[config.mk]
export PLATFORM = asap7
export DESIGN_NAME = period_slot_arbiter
export DESIGN_NICKNAME = d
export VERILOG_FILES = /design/src/rtl/period_slot_arbiter.sv
export SDC_FILE = /design/constraint.sdc
export NUM_CORES = 1
export LEC_CHECK = 0
export BUFFER_PORTS_ARGS = -buffer_cell BUFx2_ASAP7_75t_R
export CAP_MARGIN = 20
export CORE_ASPECT_RATIO = 0.9
export CORE_MARGIN = 0.75
export CORE_UTILIZATION = 35
export CORNER = WC
export CTS_CLUSTER_DIAMETER = 8
export DETAILED_ROUTE_END_ITERATION = 12
export PLACE_DENSITY = 0.62
export SETUP_SLACK_MARGIN = 40.0
export SLEW_MARGIN = 15
export SYNTH_ARGS = -nofsm -noshare
export SYNTH_HDL_FRONTEND = slang
export SYNTH_SLANG_ARGS = --single-unit
[constraint.sdc]
# times in ps, capacitances in fF
create_clock -name sys_clk_i -period 470 [get_ports sys_clk_i]
set_input_delay 94 -clock sys_clk_i [delete_from_list [all_inputs] [get_ports sys_clk_i]]
set_output_delay 94 -clock sys_clk_i [all_outputs]
set_load 3 [all_outputs]
[src/rtl/period_slot_arbiter.sv]
// period_slot_arbiter: one-at-a-time round-robin grant of a shared upload resource, paced by
// period ticks so that each requester is served at most once per period, with a grant timeout.
module period_slot_arbiter #(
  parameter int NUM_REQ     = 4,
  parameter int TIMEOUT_CYC = 1_000_000,
  parameter int CNT_W       = 24
) (
  input  logic               sys_clk_i,
  input  logic               rst_n_i,
  input  logic               period_reset_i,
  input  logic               period_tick_i,
  input  logic [NUM_REQ-1:0] req_i,
  input  logic [NUM_REQ-1:0] done_i,
  output logic [NUM_REQ-1:0] grant_o,
  output logic               busy_o,
  output logic [15:0]        frame_cnt_o,
  output logic               timeout_o,
  output logic               overrun_o
);

  localparam int PTR_W = (NUM_REQ > 1) ? $clog2(NUM_REQ) : 1;
  localparam logic [CNT_W-1:0] TMO_LAST = CNT_W'(TIMEOUT_CYC - 1);

  typedef enum logic [2:0] {
    ST_IDLE,
    ST_HOLD,
    ST_START,
    ST_SCAN,
    ST_GRANT,
    ST_WAIT
  } state_t;

  state_t             r_state, w_state_nxt;
  logic [NUM_REQ-1:0] r_grant, w_grant_nxt;
  logic               r_busy;
  logic [15:0]        r_frame_cnt, w_frame_cnt_nxt;
  logic               r_timeout, w_timeout_nxt;
  logic               r_overrun, w_overrun_nxt;
  logic [PTR_W-1:0]   r_ptr, w_ptr_nxt;
  logic [NUM_REQ-1:0] r_served, w_served_nxt;
  logic               r_tick_pend, w_tick_pend_nxt;
  logic [CNT_W-1:0]   r_tmo_cnt, w_tmo_cnt_nxt;

  logic [NUM_REQ-1:0] w_cand;
  logic [PTR_W-1:0]   w_idx [NUM_REQ];
  logic               w_found;
  logic [PTR_W-1:0]   w_sel;
  logic [PTR_W-1:0]   w_gidx;
  logic [PTR_W-1:0]   w_ptr_after;
  logic               w_done;
  logic               w_tmo;

  assign w_cand      = req_i & ~r_served;
  assign w_done      = |(done_i & r_grant);
  assign w_tmo       = (r_tmo_cnt == TMO_LAST);
  assign w_ptr_after = (w_gidx == PTR_W'(NUM_REQ - 1)) ? '0 : w_gidx + PTR_W'(1);

  // Search order starts at the pointer and wraps, so the last-served requester goes to the back.
  always_comb begin
    for (int i = 0; i < NUM_REQ; i++) begin
      w_idx[i] = PTR_W'((int'(r_ptr) + i) % NUM_REQ);
    end
  end

  always_comb begin
    w_found = 1'b0;
    w_sel   = '0;
    for (int i = 0; i < NUM_REQ; i++) begin
      if (!w_found && w_cand[w_idx[i]]) begin
        w_found = 1'b1;
        w_sel   = w_idx[i];
      end
    end
  end

  always_comb begin
    w_gidx = '0;
    for (int i = 0; i < NUM_REQ; i++) begin
      if (r_grant[i]) w_gidx = PTR_W'(i);
    end
  end

  always_comb begin
    w_state_nxt     = r_state;
    w_grant_nxt     = r_grant;
    w_frame_cnt_nxt = r_frame_cnt;
    w_timeout_nxt   = 1'b0;
    w_overrun_nxt   = 1'b0;
    w_ptr_nxt       = r_ptr;
    w_served_nxt    = r_served;
    w_tick_pend_nxt = r_tick_pend;
    w_tmo_cnt_nxt   = r_tmo_cnt;

    // The time base being held overrides everything, including a live grant.
    if (period_reset_i) begin
      w_state_nxt     = ST_HOLD;
      w_grant_nxt     = '0;
      w_frame_cnt_nxt = '0;
      w_served_nxt    = '0;
      w_tick_pend_nxt = 1'b0;
    end else begin
      case (r_state)
        ST_IDLE: begin
          if (period_tick_i) w_state_nxt = ST_START;
        end
        ST_HOLD: begin
          w_grant_nxt     = '0;
          w_frame_cnt_nxt = '0;
          w_served_nxt    = '0;
          w_tick_pend_nxt = 1'b0;
          w_state_nxt     = ST_IDLE;
        end
        ST_START: begin
          w_served_nxt    = '0;
          w_tick_pend_nxt = 1'b0;
          w_frame_cnt_nxt = r_frame_cnt + 16'd1;
          w_state_nxt     = ST_SCAN;
        end
        ST_SCAN: begin
          if (period_tick_i) w_tick_pend_nxt = 1'b1;
          if (w_found) begin
            w_grant_nxt   = NUM_REQ'(1) << w_sel;
            w_tmo_cnt_nxt = '0;
            w_state_nxt   = ST_GRANT;
          end else if (r_tick_pend || period_tick_i) begin
            w_state_nxt = ST_START;
          end else begin
            w_state_nxt = ST_WAIT;
          end
        end
        ST_GRANT: begin
          w_tmo_cnt_nxt = r_tmo_cnt + CNT_W'(1);
          if (period_tick_i) begin
            w_overrun_nxt   = 1'b1;
            w_tick_pend_nxt = 1'b1;
          end
          if (w_done || w_tmo) begin
            w_grant_nxt   = '0;
            w_served_nxt  = r_served | r_grant;
            w_ptr_nxt     = w_ptr_after;
            w_timeout_nxt = w_tmo && !w_done;
            w_state_nxt   = (r_tick_pend || period_tick_i) ? ST_START : ST_SCAN;
          end
        end
        ST_WAIT: begin
          if (period_tick_i) w_state_nxt = ST_START;
        end
        default: w_state_nxt = ST_IDLE;
      endcase
    end
  end

  always_ff @(posedge sys_clk_i or negedge rst_n_i) begin
    if (!rst_n_i) begin
      r_state     <= ST_IDLE;
      r_grant     <= '0;
      r_busy      <= 1'b0;
      r_frame_cnt <= '0;
      r_timeout   <= 1'b0;
      r_overrun   <= 1'b0;
      r_ptr       <= '0;
      r_served    <= '0;
      r_tick_pend <= 1'b0;
      r_tmo_cnt   <= '0;
    end else begin
      r_state     <= w_state_nxt;
      r_grant     <= w_grant_nxt;
      r_busy      <= |w_grant_nxt;
      r_frame_cnt <= w_frame_cnt_nxt;
      r_timeout   <= w_timeout_nxt;
      r_overrun   <= w_overrun_nxt;
      r_ptr       <= w_ptr_nxt;
      r_served    <= w_served_nxt;
      r_tick_pend <= w_tick_pend_nxt;
      r_tmo_cnt   <= w_tmo_cnt_nxt;
    end
  end

  assign grant_o     = r_grant;
  assign busy_o      = r_busy;
  assign frame_cnt_o = r_frame_cnt;
  assign timeout_o   = r_timeout;
  assign overrun_o   = r_overrun;

endmodule

==> impl_metrics.tcl, run 1 <==
set metrics [dict create \
    clk_latency_ps 89 \
    hold_path_class "primary input to async pin" \
    grt-ovfl-total 0 \
    avgSynthCellArea_um2 0.148 \
    wl_m3_um 457 \
    root_buffer "BUFx4" \
    die-area_um2 174 \
    yosys.area.top_type "DFFASRHQNx1" \
    pin_count 35 \
    violations "setup timing" \
    rsz0062_at_grt "true" \
    routed_wirelength_um 937 \
    finalHoldViolations 0 \
    fmax_mhz 2080 \
    synthCells 324 \
    async_flop_share 1.00 \
    die_width_um 13.8 \
    synth-xor-area-share 0.0576 \
    cp.required_ps 531 \
    cp.arrival_ps 542 \
    detail_route.wl_per_cell_um 1.65 \
    nFillCells 687 \
    finalClockSkew_ps 5.53 \
    vias 3593 \
    ys_types 43 \
    drc 0 \
    path_clk_slew_ps 31 \
    setup_slack_ps -11.4 \
    routed-wl-m4_um 67 \
    path_cells "OR4x1 > OR4x1 > OR3x2 > OR4x1 > XOR2x2 > AND2x4" \
    powerDensity_nw_per_um2 4740 \
    crit_path_end_kind "register" \
    final-setup-viol-count 5 \
    avgViaCountPerCell 6.34 \
    total_leakage_power_nw 691 \
    synth_top_flop_cell "DFFASRHQNx1" \
    status "complete, but fails checks" \
    tightestPinTransition_ps 144 \
    ys_warn_count 1 \
    total_power_uw 295 \
    grt_start_max_net_pins 32 \
    timing.final.crit_share 1.02 \
    yosys.area.top_type_share 0.452 \
    cts_tree "done" \
    ant_nets 0 \
    cp_max_fo 5 \
    crit_top_cell "OR4x1" \
    initial_utilization 0.360 \
    grt_pass1_vias 3272 \
    track_usage 0.0668 \
    irDropWorstVdd_mv 1.55 \
    syn-cell-area_um2 47.8 \
    areaGrowthSynthToFinish_pct 29.9 \
    slew_headroom 0.550 \
    slew_violations 0 \
    gp_congestion 0.535 \
    final_net_count 494 \
    cpMaxStageDelayCell "DFFASRHQNx1" \
    grt_pass1_wl_um 1520 \
    drive_above_1_share 0.411 \
    synth_compound_area_frac 0.177 \
    ys_seq_elements 57 \
    htree_num_levels 3 \
    rows 40 \
    synthAdderAreaFrac 0 \
    synth_comb_area_leader "simple AND/OR/NAND/NOR gates" \
    core_area_um2 133 \
    diodes 0 \
    fin_setup_tns_ps -33.7 \
    hold_ws_ps 20.6 \
    rr_endpoint "r_tmo_cnt[22]" \
    ys_seq_area_frac 0.452 \
    drtPass1Iterations 2 \
    crit_path_start_kind "register" \
    reg2reg_depth 6 \
    ys_top_cells_by_count "DFFASRHQNx1, INVx1, AND3x1" \
    cts_buffer_depth 2 \
    drtIter0Drc 125 \
    synth-simple-area-share 0.260 \
    wl_m2_um 392 \
    clock-sinks 57 \
    max_stage_delay_ps 96 \
    yosys-top-cells-area "DFFASRHQNx1, AND3x1, OAI21x1" \
    r2r_slack_ps -11 \
    path_buf_inv 0 \
    drv_cap 0 \
    r2r-start "r_tmo_cnt[3]" \
    portBuffers 34 \
    cts_buffers 9 \
    yosysMostFrequentCell "DFFASRHQNx1" \
    cp_top_family "simple AND/OR/NAND/NOR gates" \
    path_class "register to register" \
    min_period_ps 481 \
    dp_hpwl_um 681 \
    die_h_um 12.6 \
]
[state kept, by name, indices dropped and copies added (netlist names)]
signal	flops
busy_o	1
frame_cnt_o	16
grant_o	4
overrun_o	1
r_ptr	2
r_served	4
r_state	3
r_tick_pend	1
r_tmo_cnt	24
timeout_o	1
[cell type report]
| class | count | area, um^2 | area share |
|---|---|---|---|
| well taps | 80 | 2.33 | 0.0375 |
| tie cells | 57 | 2.49 | 0.0401 |
| multi-input cells | 222 | 24.3 | 0.391 |
| repair buffers | 100 | 7.92 | 0.127 |
| flip-flops and latches | 57 | 21.6 | 0.348 |
| clock inverters | 3 | 0.233 | 0.00375 |
| inverters | 35 | 1.60 | 0.0258 |
| clock buffers | 13 | 1.68 | 0.0270 |
[routing by layer]
| metal | track usage | part of all wire |
|---|---|---|
| M3 | 0.127 | 0.49 |
| M6 | 0 | 0 |
| M5 | 0.0204 | 0.022 |
| M7 | 0 | 0 |
| M2 | 0.162 | 0.42 |
| M4 | 0.0191 | 0.072 |
[worst max path at each step]
| stage | from | end | slack [ps] | cells after the start |
|---|---|---|---|---|
| 3_5_place_dp | r_tmo_cnt[1] | r_tmo_cnt[22] | -27 | 6 |
| 2_1_floorplan | r_tmo_cnt[0] | r_tmo_cnt[22] | -46 | 6 |
| 6_report | r_tmo_cnt[3] | r_tmo_cnt[22] | -11 | 6 |
| 5_1_grt | r_tmo_cnt[3] | r_tmo_cnt[22] | -24 | 6 |
| 4_1_cts | r_tmo_cnt[3] | r_tmo_cnt[22] | -14 | 6 |
| 3_3_place_gp | r_tmo_cnt[1] | r_tmo_cnt[22] | -22 | 6 |
[worst register-to-register path, stage by stage, from the launching register on]
cell and delay (ps):
DFFASRHQNx1 96, OR4x1 68, OR4x1 65, OR3x2 65
OR4x1 75, XOR2x2 59, AND2x4 26
[power breakdown]
| group | internal, mW | switching (mW) | total, mW |
|---|---|---|---|
| sequential | 0.0949 | 0.0122 | 0.107 |
| combinational | 0.0475 | 0.0432 | 0.0912 |
| clock | 0.0540 | 0.0421 | 0.0962 |
[metrics by stage]
step,utilization,std cells,instance area (um^2),worst slack [ps]
2_1_floorplan,-,380,50.4,-46.3
3_3_place_gp,0.436,533,57.9,-22.1
3_5_place_dp,0.436,533,57.9,-27.2
4_1_cts,0.462,565,61.5,-13.6
5_1_grt,0.467,567,62.1,-23.5
6_report,0.467,567,62.1,-11.4
[cell usage in the layout (no fill, tap or decap), drive strengths merged, types with 3 or more instances in the layout]
cell       instances
XOR2              10
DFFASRHQN         57
OAI22              5
OR4               14
BUF              113
XNOR2              7
AO21              11
OR5                8
OR2               13
TIEHI             57
INV               38
AOI21              8
AND3              24
OAI21             16
AOI22              4
OA21              14
AND2              21
NOR2              11
NAND2             17
OR3               19
OA211              4
AND4               3
[kinds of logic (layout without fill, tap and decap cells)]
group / Yosys count / in the layout
simple gates: 133 / 133
buf+inv: 45 / 151
other cells: 1 / 57
xor+xnor: 17 / 17
flops: 57 / 57
compound gates: 71 / 72
[what timing repair did]
item | 4_1_cts | 5_1_grt
gates resized for setup | 9 | 10
pin swaps | 16 | 13
cloned | 1 | 0
endpoints found under the setup margin | 38 | 41
hold buffers | 0 | 0
hold endpoints to repair | 0 | 0
setup buffers | 15 | 2
No activity file was read; power rests on OpenSTA's default activity.
==> run 2, diff against run 1 <==
--- a/config.mk
+++ b/config.mk
@@ -8,7 +8,7 @@
 export BUFFER_PORTS_ARGS = -buffer_cell BUFx2_ASAP7_75t_R
 export CAP_MARGIN = 20
 export CORE_ASPECT_RATIO = 0.9
-export CORE_MARGIN = 0.75
+export CORE_MARGIN = 1
 export CORE_UTILIZATION = 35
 export CORNER = WC
 export CTS_CLUSTER_DIAMETER = 8
==> impl_metrics.tcl, run 2 (synthesized netlist as in run 1, its figures left out) <==
set metrics [dict create \
    routed_wirelength_um 932 \
    path_cells "OR4x1 > OR4x1 > OR3x2 > OR4x1 > XOR2x2 > AND2x4" \
    swShare 0.322 \
    violations "setup timing" \
    cts_buffers 9 \
    final-setup-viol-count 3 \
    cp.required_ps 528 \
    finalClockSkew_ps 5.40 \
    drtPass1Iterations 4 \
    initial_utilization 0.361 \
    gp_congestion 0.560 \
    max_stage_delay_ps 97 \
    powerDensity_nw_per_um2 4710 \
    clock_power_share 0.319 \
    cp.arrival_ps 539 \
    tightestPinTransition_ps 163 \
    drive_above_1_share 0.407 \
    path_class "register to register" \
    htree_num_levels 3 \
    drtIter0Drc 91 \
    die_width_um 14.3 \
    regMostFlops "r_tmo_cnt" \
    final_common_cell "BUFx2" \
    total_power_uw 291 \
    total_leakage_power_nw 693 \
    root_buffer "BUFx4" \
    hold_path_class "primary input to async pin" \
    preCtsSetupSlack_ps -27.7 \
    cts_tree "done" \
    core_area_um2 132 \
    r2r-start "r_tmo_cnt[2]" \
    cpMaxStageDelayCell "DFFASRHQNx1" \
    grt_pass1_vias 3382 \
    path_clk_slew_ps 29 \
    irDropWorstVdd_mv 1.56 \
    final_core_util 0.468 \
    clock-sinks 57 \
    rr_endpoint "r_tmo_cnt[22]" \
    p_switching_uw 94.0 \
    place_area_um2 58.1 \
    crit_path_start_kind "register" \
    grt_start_max_net_pins 35 \
    detail_route.wl_per_cell_um 1.64 \
    pwr-share-seq 0.368 \
    multi_input_area_um2 23.8 \
    rsz0062_at_grt "true" \
    slew_violations 0 \
    slew_headroom 0.491 \
    fmax_mhz 2080 \
    min_period_ps 481 \
    areaGrowthSynthToFinish_pct 29.5 \
    drv_cap 0 \
    nFillCells 710 \
    setup_slack_ps -11.2 \
    die_h_um 13.1 \
    cp_max_fo 5 \
    combinationalPowerShare 0.313 \
    pin_count 35 \
    track_usage 0.0636 \
    die-area_um2 187 \
    status "complete, but fails checks" \
    portBuffers 34 \
    reg2reg_depth 6 \
    layout_common_cells "BUFx2, DFFASRHQNx1, TIEHIx1, INVx1, AND3x1" \
    grt_pass1_wl_um 1550 \
    hold_ws_ps 28.3 \
    crit_path_end_kind "register" \
    grt-ovfl-total 0 \
    fin_area_um2 61.9 \
    largest_reg_flops 24 \
    timing.final.crit_share 1.02 \
    r2r_slack_ps -11 \
    vias 3606 \
    ant_nets 0 \
    ff_latch_area_um2 21.6 \
    final_net_count 496 \
    drc 0 \
    cts_buffer_depth 2 \
    crit_top_cell "OR4x1" \
    internal-power_uw 197 \
    rows 40 \
    avgViaCountPerCell 6.34 \
    finalHoldViolations 0 \
    dp_hpwl_um 703 \
    clk_latency_ps 88 \
    diodes 0 \
]
run 2: cell types whose count changed in the layout (fill, tap and decap cells not counted), moves of 2 or more:
cell,before,now
BUFx2,83,85
BUFx3,10,12
NOR2x1,9,11
NOR2x2,2,0
run 2: per-stage QoR:
step	instances	TNS [ps]
after CTS	563	-36.6
final	569	-23.5
after detailed placement	536	-92.9
after floorplan	380	-180
after global routing	569	-59.5
after global placement	536	-55.5
run 2: what timing repair did:
action / in CTS / in global routing
pin swaps: 25 / 19
setup buffers: 11 / 6
hold buffers: 0 / 0
resized for setup: 15 / 5
endpoints found under the setup margin: 36 / 42
run 2: critical path: cells and delay by family, from the launching register on:
family           cells  cell delay [ps]
XOR/XNOR             1               57
flip-flops           1               97
AND/OR/NAND/NOR      5              297
run 2: layout make-up:
| cell class | count | share of cell area |
|---|---|---|
| tie cells | 57 | 0.0403 |
| inverters | 35 | 0.0259 |
| clock inverters | 1 | 0.00118 |
| flip-flops and latches | 57 | 0.349 |
| multi-input cells | 221 | 0.384 |
| clock buffers | 15 | 0.0290 |
| well taps | 80 | 0.0377 |
| repair buffers | 103 | 0.133 |
run 2: layer usage:
| layer | routed length (um) | track usage | up-vias | part of all wire |
|---|---|---|---|---|
| M7 | 0 | 0 | - | 0 |
| M6 | 1 | 0 | 0 | 0.0011 |
| M5 | 26 | 0.0207 | 2 | 0.028 |
| M4 | 63 | 0.0214 | 24 | 0.068 |
| M3 | 459 | 0.129 | 157 | 0.49 |
| M2 | 381 | 0.140 | 2030 | 0.41 |
| M1 | - | - | 1393 | - |
run 2: power by group through the flow:
stage,combinational [mW],sequential (mW),clock (mW)
5_1_grt,0.0960,0.108,0.0991
2_1_floorplan,0.0603,0.112,0
3_3_place_gp,0.0821,0.110,0
6_report,0.0913,0.107,0.0929
4_1_cts,0.0899,0.107,0.0955
3_5_place_dp,0.0828,0.110,0
run 2: worst max path at each step:
stage                       startpoint       endpoint  depth (start not counted)
after global routing      r_tmo_cnt[2]  r_tmo_cnt[22]                          6
after floorplan           r_tmo_cnt[0]  r_tmo_cnt[22]                          6
after detailed placement  r_tmo_cnt[1]  r_tmo_cnt[22]                          6
after CTS                 r_tmo_cnt[2]  r_tmo_cnt[22]                          6
final                     r_tmo_cnt[2]  r_tmo_cnt[22]                          6
after global placement    r_tmo_cnt[1]  r_tmo_cnt[22]                          6
==> run 3, diff against run 2 <==
--- a/config.mk
+++ b/config.mk
@@ -13,9 +13,10 @@
 export CORNER = WC
 export CTS_CLUSTER_DIAMETER = 8
 export DETAILED_ROUTE_END_ITERATION = 12
-export PLACE_DENSITY = 0.62
+export PLACE_DENSITY = 0.6
 export SETUP_SLACK_MARGIN = 40.0
 export SLEW_MARGIN = 15
 export SYNTH_ARGS = -nofsm -noshare
 export SYNTH_HDL_FRONTEND = slang
 export SYNTH_SLANG_ARGS = --single-unit
+export TNS_END_PERCENT = 100
==> constraint.sdc (replaced) <==
# times in ps, capacitances in fF
create_clock -name sys_clk_i -period 500 [get_ports sys_clk_i]
set_input_delay 100 -clock sys_clk_i [delete_from_list [all_inputs] [get_ports sys_clk_i]]
set_output_delay 100 -clock sys_clk_i [all_outputs]
set_load 3 [all_outputs]
==> impl_metrics.tcl, run 3 (synthesized netlist as in run 1, its figures left out) <==
set metrics [dict create \
    core_area_um2 132 \
    die_width_um 14.3 \
    vias 3566 \
    cts_buffers 9 \
    cp_max_fo 7 \
    total_power_uw 267 \
    htree_num_levels 3 \
    tightestPinTransition_ps 187 \
    clock-sinks 57 \
    grt_pass1_wl_um 1560 \
    place_area_um2 56.4 \
    fmax_mhz 2060 \
    ant_nets 0 \
    min_period_ps 485 \
    dp_hpwl_um 700 \
    die-area_um2 187 \
    final_core_util 0.454 \
    finalHoldViolations 0 \
    avgViaCountPerCell 6.52 \
    status "finished clean" \
    final-setup-viol-count 0 \
    irDropWorstVdd_mv 1.30 \
    crit_path_end_kind "register" \
    gp_congestion 0.559 \
    slew_violations 0 \
    drc 0 \
    rows 40 \
    diodes 0 \
    cp.arrival_ps 546 \
    regMostFlops "r_tmo_cnt" \
    total_leakage_power_nw 645 \
    clk_latency_ps 90 \
    drtPass1Iterations 3 \
    timing.final.crit_share 0.971 \
    root_buffer "BUFx4" \
    initial_utilization 0.361 \
    path_clk_slew_ps 30 \
    crit_path_start_kind "register" \
    drv_cap 0 \
    hold_path_class "primary input to register" \
    layout_common_cells "BUFx2, DFFASRHQNx1, TIEHIx1, INVx1, AND3x1" \
    cts_buffer_depth 2 \
    portBuffers 34 \
    finalClockSkew_ps 6.03 \
    pin_count 35 \
    track_usage 0.0656 \
    areaGrowthSynthToFinish_pct 25.5 \
    hold_ws_ps 35.3 \
    die_h_um 13.1 \
    fin_area_um2 60.0 \
    final_common_cell "BUFx2" \
    final_net_count 475 \
    drive_above_1_share 0.375 \
    grt-ovfl-total 0 \
    routed_wirelength_um 963 \
    detail_route.wl_per_cell_um 1.76 \
    cp.required_ps 561 \
    grt_pass1_vias 3306 \
    slew_headroom 0.417 \
    rsz0062_at_grt "true" \
    powerDensity_nw_per_um2 4450 \
    path_class "register to register" \
    cts_tree "done" \
    drtIter0Drc 144 \
    fin_setup_tns_ps 0 \
    largest_reg_flops 24 \
    grt_start_max_net_pins 40 \
]
-- run 3: critical path, stage by stage (launching register included) --
cell and delay [ps]:
DFFASRHQNx1 96, OR4x1 70, OR4x1 65, OR3x2 68, OR4x1 75, XOR2x2 57, AND2x4 26
-- run 3: stage by stage --
| stage | std cells | setup slack (ps) |
|---|---|---|
| 3_5_place_dp | 512 | 0.109 |
| 6_report | 547 | 14.7 |
| 5_1_grt | 547 | 5.14 |
| 2_1_floorplan | 380 | -16.3 |
| 4_1_cts | 537 | 8.90 |
| 3_3_place_gp | 512 | 6.29 |
-- run 3: final cells by class --
type / instances / area, um^2
clock buffers: 14 / 1.65
clock inverters: 1 / 0.0875
fillers: 693 / 72.3
inverters: 35 / 1.62
multi-input cells: 222 / 23.9
flip-flops and latches: 57 / 21.6
well taps: 80 / 2.33
tie cells: 57 / 2.49
repair buffers: 81 / 6.34
-- run 3: final timing paths --
kind                                     from               to  slack, ps  cells after the start
worst min register to register    r_tick_pend      r_tick_pend         94                      1
max in group asynchronous             rst_n_i         r_ptr[1]        320                      2
worst min-delay path            period_tick_i        overrun_o         35                      2
min in group asynchronous             rst_n_i  frame_cnt_o[14]         38                      1
worst max-delay path             r_tmo_cnt[3]    r_tmo_cnt[22]         15                      6
worst max register to register   r_tmo_cnt[3]    r_tmo_cnt[22]         15                      6
-- run 3: power by group --
part / leakage [nW] / internal [mW] / switching [mW] / total, mW
sequential: 112 / 0.0893 / 0.0123 / 0.102
clock: 29.9 / 0.0473 / 0.0372 / 0.0844
combinational: 503 / 0.0413 / 0.0391 / 0.0809
total: 645 / 0.178 / 0.0885 / 0.267
-- run 3: what timing repair did --
item / 4_1_cts / 5_1_grt
endpoints found under the hold margin: 0 / 0
cloned: 1 / 0
setup endpoints to repair: 18 / 21
gates resized for setup: 2 / 3
pin swaps: 9 / 21
hold buffers: 0 / 0
setup buffers: 9 / 10
-- run 3: metal layers --
layer,track usage,vias to the layer above,routed length [um]
M5,0.0205,0,31
M7,0,-,0
M2,0.146,1989,385
M4,0.0274,40,68
M6,0,0,0
M3,0.128,183,478
M1,-,1354,-
